### src/rtl/pq_pop_stream.sv
// Pops the priority-queue head whenever it is eligible (enabled, present, key <= thresh) into a 2-entry output buffer.
// Pop-to-valid latency is one cycle; pops stall only when the buffer is full and m_ready is low.
module pq_pop_stream #(
  parameter int KW = 4,
  parameter int VW = 4,
  parameter int CW = 16,
  parameter logic [KW-1:0] KEYINF = {KW{1'b1}}
) (
  input  logic             clk,
  input  logic             rst,
  input  logic [KW+VW-1:0] pq_kvo,
  input  logic             pq_empty,
  output logic             pq_pop,
  input  logic             en,
  input  logic [KW-1:0]    thresh,
  input  logic             flush,
  output logic             m_valid,
  input  logic             m_ready,
  output logic [KW+VW-1:0] m_kv,
  output logic [CW-1:0]    pop_count
);

  localparam int DW = KW + VW;

  typedef enum logic [1:0] {
    S0 = 2'd0,
    S1 = 2'd1,
    S2 = 2'd2
  } state_t;

  state_t        state, state_nxt;
  logic [DW-1:0] ent0, ent1;
  logic [DW-1:0] ent0_nxt, ent1_nxt;
  logic [KW-1:0] head_key;
  logic          eligible;
  logic          deq;

  assign head_key = pq_kvo[DW-1:VW];
  assign eligible = en && !pq_empty && (head_key != KEYINF) && (head_key <= thresh);

  assign m_valid = (state != S0);
  assign m_kv    = ent0;
  assign deq     = m_valid && m_ready;

  // When full, a pop is only safe if the consumer frees a slot this same cycle.
  assign pq_pop = rst && eligible && ((state != S2) || m_ready) && !flush;

  always_comb begin
    state_nxt = state;
    ent0_nxt  = ent0;
    ent1_nxt  = ent1;
    case (state)
      S0: begin
        if (pq_pop) begin
          ent0_nxt  = pq_kvo;
          state_nxt = S1;
        end
      end
      S1: begin
        if (pq_pop && deq) begin
          ent0_nxt = pq_kvo;
        end else if (pq_pop) begin
          ent1_nxt  = pq_kvo;
          state_nxt = S2;
        end else if (deq) begin
          state_nxt = S0;
        end
      end
      S2: begin
        if (deq) begin
          ent0_nxt = ent1;
          if (pq_pop) begin
            ent1_nxt = pq_kvo;
          end else begin
            state_nxt = S1;
          end
        end
      end
      default: state_nxt = S0;
    endcase
    if (flush) begin
      state_nxt = S0;
    end
  end

  always_ff @(posedge clk or negedge rst) begin
    if (!rst) begin
      state <= S0;
      ent0  <= '0;
      ent1  <= '0;
    end else begin
      state <= state_nxt;
      ent0  <= ent0_nxt;
      ent1  <= ent1_nxt;
    end
  end

  always_ff @(posedge clk or negedge rst) begin
    if (!rst) begin
      pop_count <= '0;
    end else if (pq_pop) begin
      pop_count <= pop_count + 1'b1;
    end
  end

endmodule

### config.mk
export PLATFORM = asap7
export DESIGN_NAME = pq_pop_stream
export DESIGN_NICKNAME = d
export VERILOG_FILES = /design/src/rtl/pq_pop_stream.sv
export SDC_FILE = /design/constraint.sdc
export NUM_CORES = 1
export LEC_CHECK = 0
export BUFFER_PORTS_ARGS = -buffer_cell BUFx2_ASAP7_75t_R
export CORE_UTILIZATION = 59
export CORNER = BC
export CTS_CLUSTER_DIAMETER = 30
export DETAILED_ROUTE_END_ITERATION = 8
export GPL_TIMING_DRIVEN = 0
export PLACE_DENSITY = 0.86
export SLEW_MARGIN = 20
export SYNTH_ARGS = -nofsm -noshare
export SYNTH_HDL_FRONTEND = slang
export SYNTH_SLANG_ARGS = --single-unit
### constraint.sdc
# times in ps, capacitances in fF
create_clock -name clk -period 310 [get_ports clk]
set_input_delay 62 -clock clk [delete_from_list [all_inputs] [get_ports clk]]
set_output_delay 62 -clock clk [all_outputs]
set_load 5 [all_outputs]
=== Word-level counts from Yosys, hierarchy flattened ===
Index checks and enable logic that the tools add are counted.

* Register bits: 34
* Bits in latches: 0
* RAM bits: 0
* Memory bits (read-only): 0
* Input port bits: 18
* Output and inout bits: 26
* Logic and storage cells: 53
* Memories: 0

* Add/subtract/negate cells: 1
* $mul: 0
* Divide/modulo/power cells: 0
* Order comparisons: 1
* Equal/unequal tests: 13
* Shift operators: 0
* Multiplexer cells: 16
* Bitwise gates (word level): 0
* Reduce and logical (&&, ||, !) cells: 18

{| class="wikitable"
|+ Operators with widths
! operator !! count
|-
| $mux W8 || 6
|-
| $pmux W8 S3 || 1
|-
| $add A16 B1 Y16 const B || 1
|-
| $pmux W8 S2 || 1
|-
| $mux W2 || 7
|-
| $ne A3 B3 Y1 const B || 4
|-
| $ne A2 B2 Y1 const B || 5
|-
| $logic_and A1 B1 Y1 || 8
|-
| $ne A4 B4 Y1 const B || 2
|-
| $pmux W2 S3 || 1
|-
| $reduce_and A5 Y1 || 1
|-
| $le A4 B4 Y1 || 1
|-
| $reduce_and A4 Y1 || 1
|-
| $reduce_bool A2 Y1 || 2
|-
| $reduce_and A3 Y1 || 1
|-
| $reduce_bool A3 Y1 || 1
|-
| $eq A2 B1 Y1 const B || 1
|-
| $eq A2 B2 Y1 const B || 1
|-
| $logic_not A1 Y1 || 2
|-
| $logic_not A2 Y1 || 1
|-
| $logic_or A1 B1 Y1 || 1
|}

=== Longest topological paths before layout ===
Gate-level depths: netlist of the first run.

* Word-level depth: 11
* Depth in mapped cells: 7
* Depth with buffers taken out: 5

=== Least setup slack after synthesis of the first run ===
Ideal clock, no wire load.

* Path type: in2out
* Start: input thresh[0]
* End: output pq_pop
* Data arrival time: 165.0 ps
* Required time: 248.0 ps
* Setup slack: 83.0 ps
* Stages on the path: 5
* Path buffers: 1
* Path through: INVx1 -> OA211x2 -> OA222x2 -> BUFx2 -> NOR2x1

* Cells in the longest elaborated chain, start to end: 5

{| class="wikitable"
|+ Ends and longest elaborated chain
! what !! line !! source
|-
| start: declaration || 15 || <nowiki>input logic [KW-1:0] thresh,</nowiki>
|-
| $le A4 B4 Y1 || 39 || <nowiki>assign eligible = en && !pq_empty && (head_key != KEYINF) && (head_key <= thresh);</nowiki>
|-
| $logic_and A1 B1 Y1 || 39 ||
|-
| $logic_and A1 B1 Y1 (3 in a row) || 46 || <nowiki>assign pq_pop = rst && eligible && ((state != S2) || m_ready) && !flush;</nowiki>
|-
| end: declaration || 13 || <nowiki>output logic pq_pop,</nowiki>
|}

No other way between the ends.

=== Worst setup path after layout of the first run ===
* Start: input rst
* End: output pq_pop

* Cells in the longest elaborated chain, start to end: 3

{| class="wikitable"
|+ Ends and longest elaborated chain
! what !! line !! source
|-
| start: declaration || 10 || <nowiki>input logic rst,</nowiki>
|-
| $logic_and A1 B1 Y1 (3 in a row) || 46 ||
|}

No other way between the ends.

==> impl_metrics.csv, run 1 <==
group,metric,value,unit
placement,port_buffers,43,
synthesis,synth_compound_area_share,12.4,%
cts,clk_latency,39,ps
timing,relSlewSlack,75.4,%
floorplan,ios,44,
floorplan,row_count,24,
timing,setup-tns-final,0,ps
floorplan,start_util,61.5,%
synthesis,yosysTopAreaCell,"DFFASRHQNx1",
cts,cts_buffers,5,
cts,clk_pin_slew,23,ps
floorplan,die-area,76.1,um^2
drt,wl_per_cell,1.67,um
critical_path,critPathKind,"input port to primary output",
power_and_ir_drop,leakagePower,16.3,nW
synthesis,synth_area_leaders,"DFFASRHQNx1 48%, INVx1 6.6%, XNOR2x2 6.0%",
grt,grt_max_degree,36,
power_and_ir_drop,power.total,0.396,mW
drt,ant_nets,0,
grt,grt_first_pass_wirelength,831,um
timing,drv_slew,0,
cts,cts_setup_buffers,0,
critical_path,crit_slowest_cell,"BUFx3",
timing,tightest_slew,78.7,ps
critical_path,required,248,ps
critical_path,crit_chain,"BUFx3, INVx1, OR4x1, AO221x1, BUFx3, NOR2x1, BUFx2",
drt,drtIter0Drc,73,
synthesis,yosysSeqAreaShare,48.3,%
cts,clock_path_buffers,2,
synthesis,synth_area,26.7,um^2
synthesis,synth_cell_types,31,
job,cap_violations,0,
timing,hold_viol_final,0,
synthesis,synth-adder-area-share,0,%
critical_path,critPathCaptureType,"primary output",
finish,mostFrequentLayoutCells,"51 x BUFx2, 40 x INVx1, 34 x DFFASRHQNx1, 34 x TIEHIx1, 12 x OR4x1",
power_and_ir_drop,power_density,11800,mW/mm^2
synthesis,synthDominantCellAreaShare,48.3,%
grt,grt_pass1_vias,1842,
synthesis,avgSynthCellArea,0.151,um^2
floorplan,die_h,8.72,um
status,outcome,"finished clean",
timing,rsz0062_at_grt,"no",
critical_path,cpLargestDelayFamily,"buffers and inverters",
cts,tritoncts,"built",
drt,first_pass_iters,4,
power_and_ir_drop,peakVddDrop,2.51,mV
drt,vias,1995,
hold_path,hold_class,"input port to async pin",
critical_path,cpPeakStageDelay,35,ps
finish,mostFrequentLayoutCell,"BUFx2",
floorplan,die_x,8.72,um
synthesis,synth-seq-cells,34,
placement,dp_hpwl,389,um
synthesis,synthCells,177,
synthesis,synth_comb_area_leader,"simple AND/OR/NAND/NOR gates",
critical_path,arrival,231,ps
critical_path,crit_buf_inv,4,
timing,skew,4.35,ps
finish,diodes,0,
cts,cts_root_buffer,"BUFx2",
drt,vias_per_cell,6.46,
timing,finalCriticalPeriod,293,ps
cts,htreeDepth,2,
critical_path,worstPathMaxFanout,35,
finish,drive_above_1_share,37.5,%
grt,grt_overflow_total,0,
finish,area_growth,25.6,%
placement,place_area,32.6,um^2
timing,clock.fmax,3410,MHz
timing,hold_slack,27.9,ps
critical_path,crit_path_start_kind,"input port",
critical_path,cp_common_cell,"BUFx3",
synthesis,yosys_warnings,1,
finish,final_area,33.5,um^2
synthesis,synth-xor-area-share,9.95,%
grt,grt_usage,8.63,%
finish,nets,278,
synthesis,synth-simple-area-share,20.1,%
timing,setup_viol,0,
drt,drc,0,
floorplan,core,43.4,um^2
drt,finalWirelength,516,um
placement,routabilityCongestion,0.501,
cts,cts.sinks,34,
timing,fin_crit_sh,94.7,%
-- stage by stage --
step / instances / setup slack (ps) / utilization, %
2_1_floorplan: 210 / 83.0 / -
4_1_cts: 309 / 2.80 / 77.2
6_report: 309 / 16.6 / 77.2
3_5_place_dp: 301 / 3.09 / 75.2
3_3_place_gp: 301 / 3.85 / 75.2
5_1_grt: 309 / 9.07 / 77.2
-- what timing repair did --
item                       in CTS  in global routing
setup endpoints to repair       0                  1
hold buffers                    0                  0
resized for setup               0                  1
-- cell families (layout without fill, tap and decap cells) --
kind of cell | Yosys count | after routing
simple gates | 53 | 53
buf+inv | 48 | 99
flops | 34 | 34
compound gates | 25 | 25
xor+xnor | 16 | 16
other cells | 1 | 34
-- worst reg2reg max path, stage by stage, from the launching register on --
cell and delay, ps:
DFFASRHQNx1 59, OR4x1 34, OR2x2 24, OR3x2 32, OR5x1 39, XNOR2x1 12
-- registers in the layout, summed over array words and instances, names as in the netlist --
| register | count |
|---|---|
| ent1 | 8 |
| m_kv | 8 |
| pop_count | 16 |
| state | 2 |
-- report_power, final --
group,switching [mW],total (mW),internal (mW),leakage [nW]
clock,0.0550,0.117,0.0618,0.641
combinational,0.0757,0.125,0.0497,12.1
sequential,0.0140,0.154,0.140,3.56
total,0.145,0.396,0.251,16.3
-- metal layers --
| layer | share of wire (%) | vias up | track usage, % | wire, um |
|---|---|---|---|---|
| M1 | - | 721 | - | - |
| M2 | 31 | 1090 | 17.6 | 161 |
| M3 | 50 | 145 | 17.2 | 258 |
| M4 | 13 | 39 | 3.59 | 66 |
| M5 | 5.6 | 0 | 4.04 | 29 |
| M6 | 0 | 0 | 0 | 0 |
| M7 | 0 | - | 0 | 0 |
-- worst paths after layout --
check,slack [ps],depth (start not counted),end,start
hold reg to reg,42,2,pop_count[15]$_DFFE_PN0P_,pop_count[15]$_DFFE_PN0P_
hold / removal,28,1,m_kv[2]$_DFFE_PN0P_,rst
setup / recovery,17,7,pq_pop,rst
max in group asynchronous,261,1,pop_count[14]$_DFFE_PN0P_,rst
min in group clk,38,2,m_kv[0]$_DFFE_PN0P_,pq_kvo[0]
setup reg to reg,95,5,pop_count[14]$_DFFE_PN0P_,pop_count[0]$_DFFE_PN0P_
-- cells in the mapped netlist --
cell,n
INVx1,40
OR4x2,5
INVx2,1
XNOR2x1,6
AND2x2,2
DFFASRHQNx1,34
OR2x2,5
OAI22x1,1
AOI21x1,1
AO32x1,1
OA21x2,8
OA22x2,1
OA211x2,1
OR5x1,4
OR4x1,12
BUFx3,2
XNOR2x2,10
NOR2x1,2
OR3x4,2
NOR3x1,2
BUFx4f,2
AO221x1,9
NAND2x1,2
AND3x1,11
OA31x2,1
OA222x2,1
OR3x1,3
TIEHIx1,1
BUFx2,3
OR3x2,3
AO22x1,1
-- cell type report --
cell class              instances  area, um^2
well taps                      48        1.40
plain buffers                   7       0.627
clock buffers                   8       0.846
flip-flops and latches         34        12.9
fillers                       230        9.89
repair buffers                 43        3.15
multi-input cells              94        11.3
tie cells                      34        1.49
inverters                      41        1.81
Note: power is estimated with default switching activity, not from simulation.
==> run 2: changes to the inputs <==
- PLACE_DENSITY: 0.86 -> 0.89
==> impl_metrics.csv, run 2 (synthesis gave the netlist of run 1 again) <==
group,metric,value,unit
timing,relSlewSlack,74.6,%
critical_path,crit_path_start_kind,"input port",
timing,drv_slew,0,
floorplan,row_count,24,
finish,mostFrequentLayoutCell,"BUFx2",
placement,place_area,32.6,um^2
finish,layout.cells.non_filler,307,
finish,area_growth,24.5,%
critical_path,cpPeakStageDelay,34,ps
grt,grt_max_degree,36,
finish,largest_reg_flops,16,
timing,rsz0062_at_grt,"no",
critical_path,r2r_slack,99,ps
cts,clk_latency,37,ps
drt,vias_per_cell,6.30,
timing,hold_slack,30.7,ps
critical_path,crit_buf_inv,4,
finish,top_register,"pop_count",
grt,grt_pass1_vias,1764,
drt,wl_per_cell,1.61,um
grt,grt_usage,8.20,%
critical_path,critPathKind,"input port to primary output",
critical_path,reg2regPathDepth,5,
power_and_ir_drop,peakVddDrop,2.19,mV
cts,ctsHoldBuffers,0,
placement,port_buffers,43,
timing,setup-tns-final,0,ps
critical_path,critPathCaptureType,"primary output",
finish,diodes,0,
timing,skew,3.65,ps
drt,drc,0,
floorplan,die-area,76.1,um^2
finish,nets,278,
cts,cts_root_buffer,"BUFx2",
cts,cts.sinks,34,
timing,tightest_slew,81.2,ps
finish,utilization,76.5,%
drt,first_pass_iters,4,
critical_path,crit_slowest_cell,"BUFx3",
power_and_ir_drop,sw_frac_of_total,38.0,%
job,cap_violations,0,
drt,vias,1933,
timing,finalCriticalPeriod,291,ps
power_and_ir_drop,leakagePower,16.0,nW
critical_path,required,248,ps
drt,drtIter0Drc,73,
finish,final_area,33.2,um^2
grt,grt_overflow_total,0,
floorplan,die_h,8.72,um
critical_path,arrival,229,ps
drt,ant_nets,0,
critical_path,worstPathMaxFanout,35,
power_and_ir_drop,clockPowerShare,23.4,%
timing,fin_crit_sh,93.9,%
timing,setup_viol,0,
timing,hold_viol_final,0,
floorplan,ios,44,
critical_path,crit_chain,"BUFx3, INVx1, OR4x1, AO221x1, BUFx3, NOR2x1, BUFx2",
placement,dp_cells,301,
hold_path,hold_class,"input port to async pin",
power_and_ir_drop,power_density,11000,mW/mm^2
power_and_ir_drop,p_int,0.226,mW
timing,clock.fmax,3440,MHz
floorplan,die_x,8.72,um
placement,dp_hpwl,382,um
finish,mostFrequentLayoutCells,"50 x BUFx2, 40 x INVx1, 34 x DFFASRHQNx1, 34 x TIEHIx1, 12 x OR4x1",
critical_path,r2r_start,"pop_count[0]$_DFFE_PN0P_",
finish,drive_above_1_share,37.1,%
power_and_ir_drop,seqPwrFrac,42.3,%
cts,clock_path_buffers,2,
drt,finalWirelength,493,um
cts,tritoncts,"built",
cts,htreeDepth,2,
status,outcome,"finished clean",
grt,grt_first_pass_wirelength,795,um
floorplan,core,43.4,um^2
critical_path,r2r-end,"pop_count[12]$_DFFE_PN0P_",
placement,routabilityCongestion,0.514,
cts,cts_buffers,5,
floorplan,start_util,61.5,%
critical_path,cpLargestDelayFamily,"buffers and inverters",
power_and_ir_drop,combPwrFrac,34.2,%
cts,clk_pin_slew,20,ps
power_and_ir_drop,p_switching,0.138,mW
critical_path,cp_common_cell,"BUFx3",
cts,cts_setup_buffers,0,
[run 2: cell count changes in the layout (fill, tap and decap cells not counted)]
cell / previous run / this run
BUFx12: 1 / 0
BUFx2: 51 / 50
[run 2: area by class of cell]
type / count / area (um^2)
Multi-Input combinational cell: 94 / 11.3
Clock buffer: 6 / 0.539
Tap cell: 48 / 1.40
Sequential cell: 34 / 12.9
Buffer: 7 / 0.627
Inverter: 41 / 1.81
Timing Repair Buffer: 43 / 3.15
Fill cell: 206 / 10.2
Tie cell: 34 / 1.49
[run 2: power by group through the flow]
stage	combinational [mW]	clock [mW]	sequential [mW]
6_report	0.125	0.0853	0.154
5_1_grt	0.130	0.0913	0.155
4_1_cts	0.125	0.0866	0.154
3_5_place_dp	0.125	0	0.158
3_3_place_gp	0.124	0	0.157
2_1_floorplan	0.0882	0	0.156
[run 2: timing repair]
| item | in CTS | in global routing |
|---|---|---|
| hold endpoints to repair | 0 | 0 |
| resized for setup | 0 | 1 |
| endpoints found under the setup margin | 0 | 1 |
[run 2: worst max-delay path by stage]
stage / from / endpoint / cells past startpoint
floorplan: thresh[0] / pq_pop / 5
global placement: rst / pq_pop / 7
detailed placement: rst / pq_pop / 7
CTS: rst / pq_pop / 7
global route: rst / pq_pop / 7
finish: rst / pq_pop / 7
[run 2: through the flow]
step                      power, mW  setup WS (ps)
after detailed placement      0.283           4.58
after global placement        0.281           4.17
final                         0.364           19.0
after CTS                     0.366           4.61
after global routing          0.376           13.1
after floorplan               0.244           83.0
[run 2: metal layers]
metal	GRT usage, %	routed length [um]
M4	2.31	64
M7	0	0
M3	15.9	244
M5	4.10	29
M6	0	0
M2	18.1	154
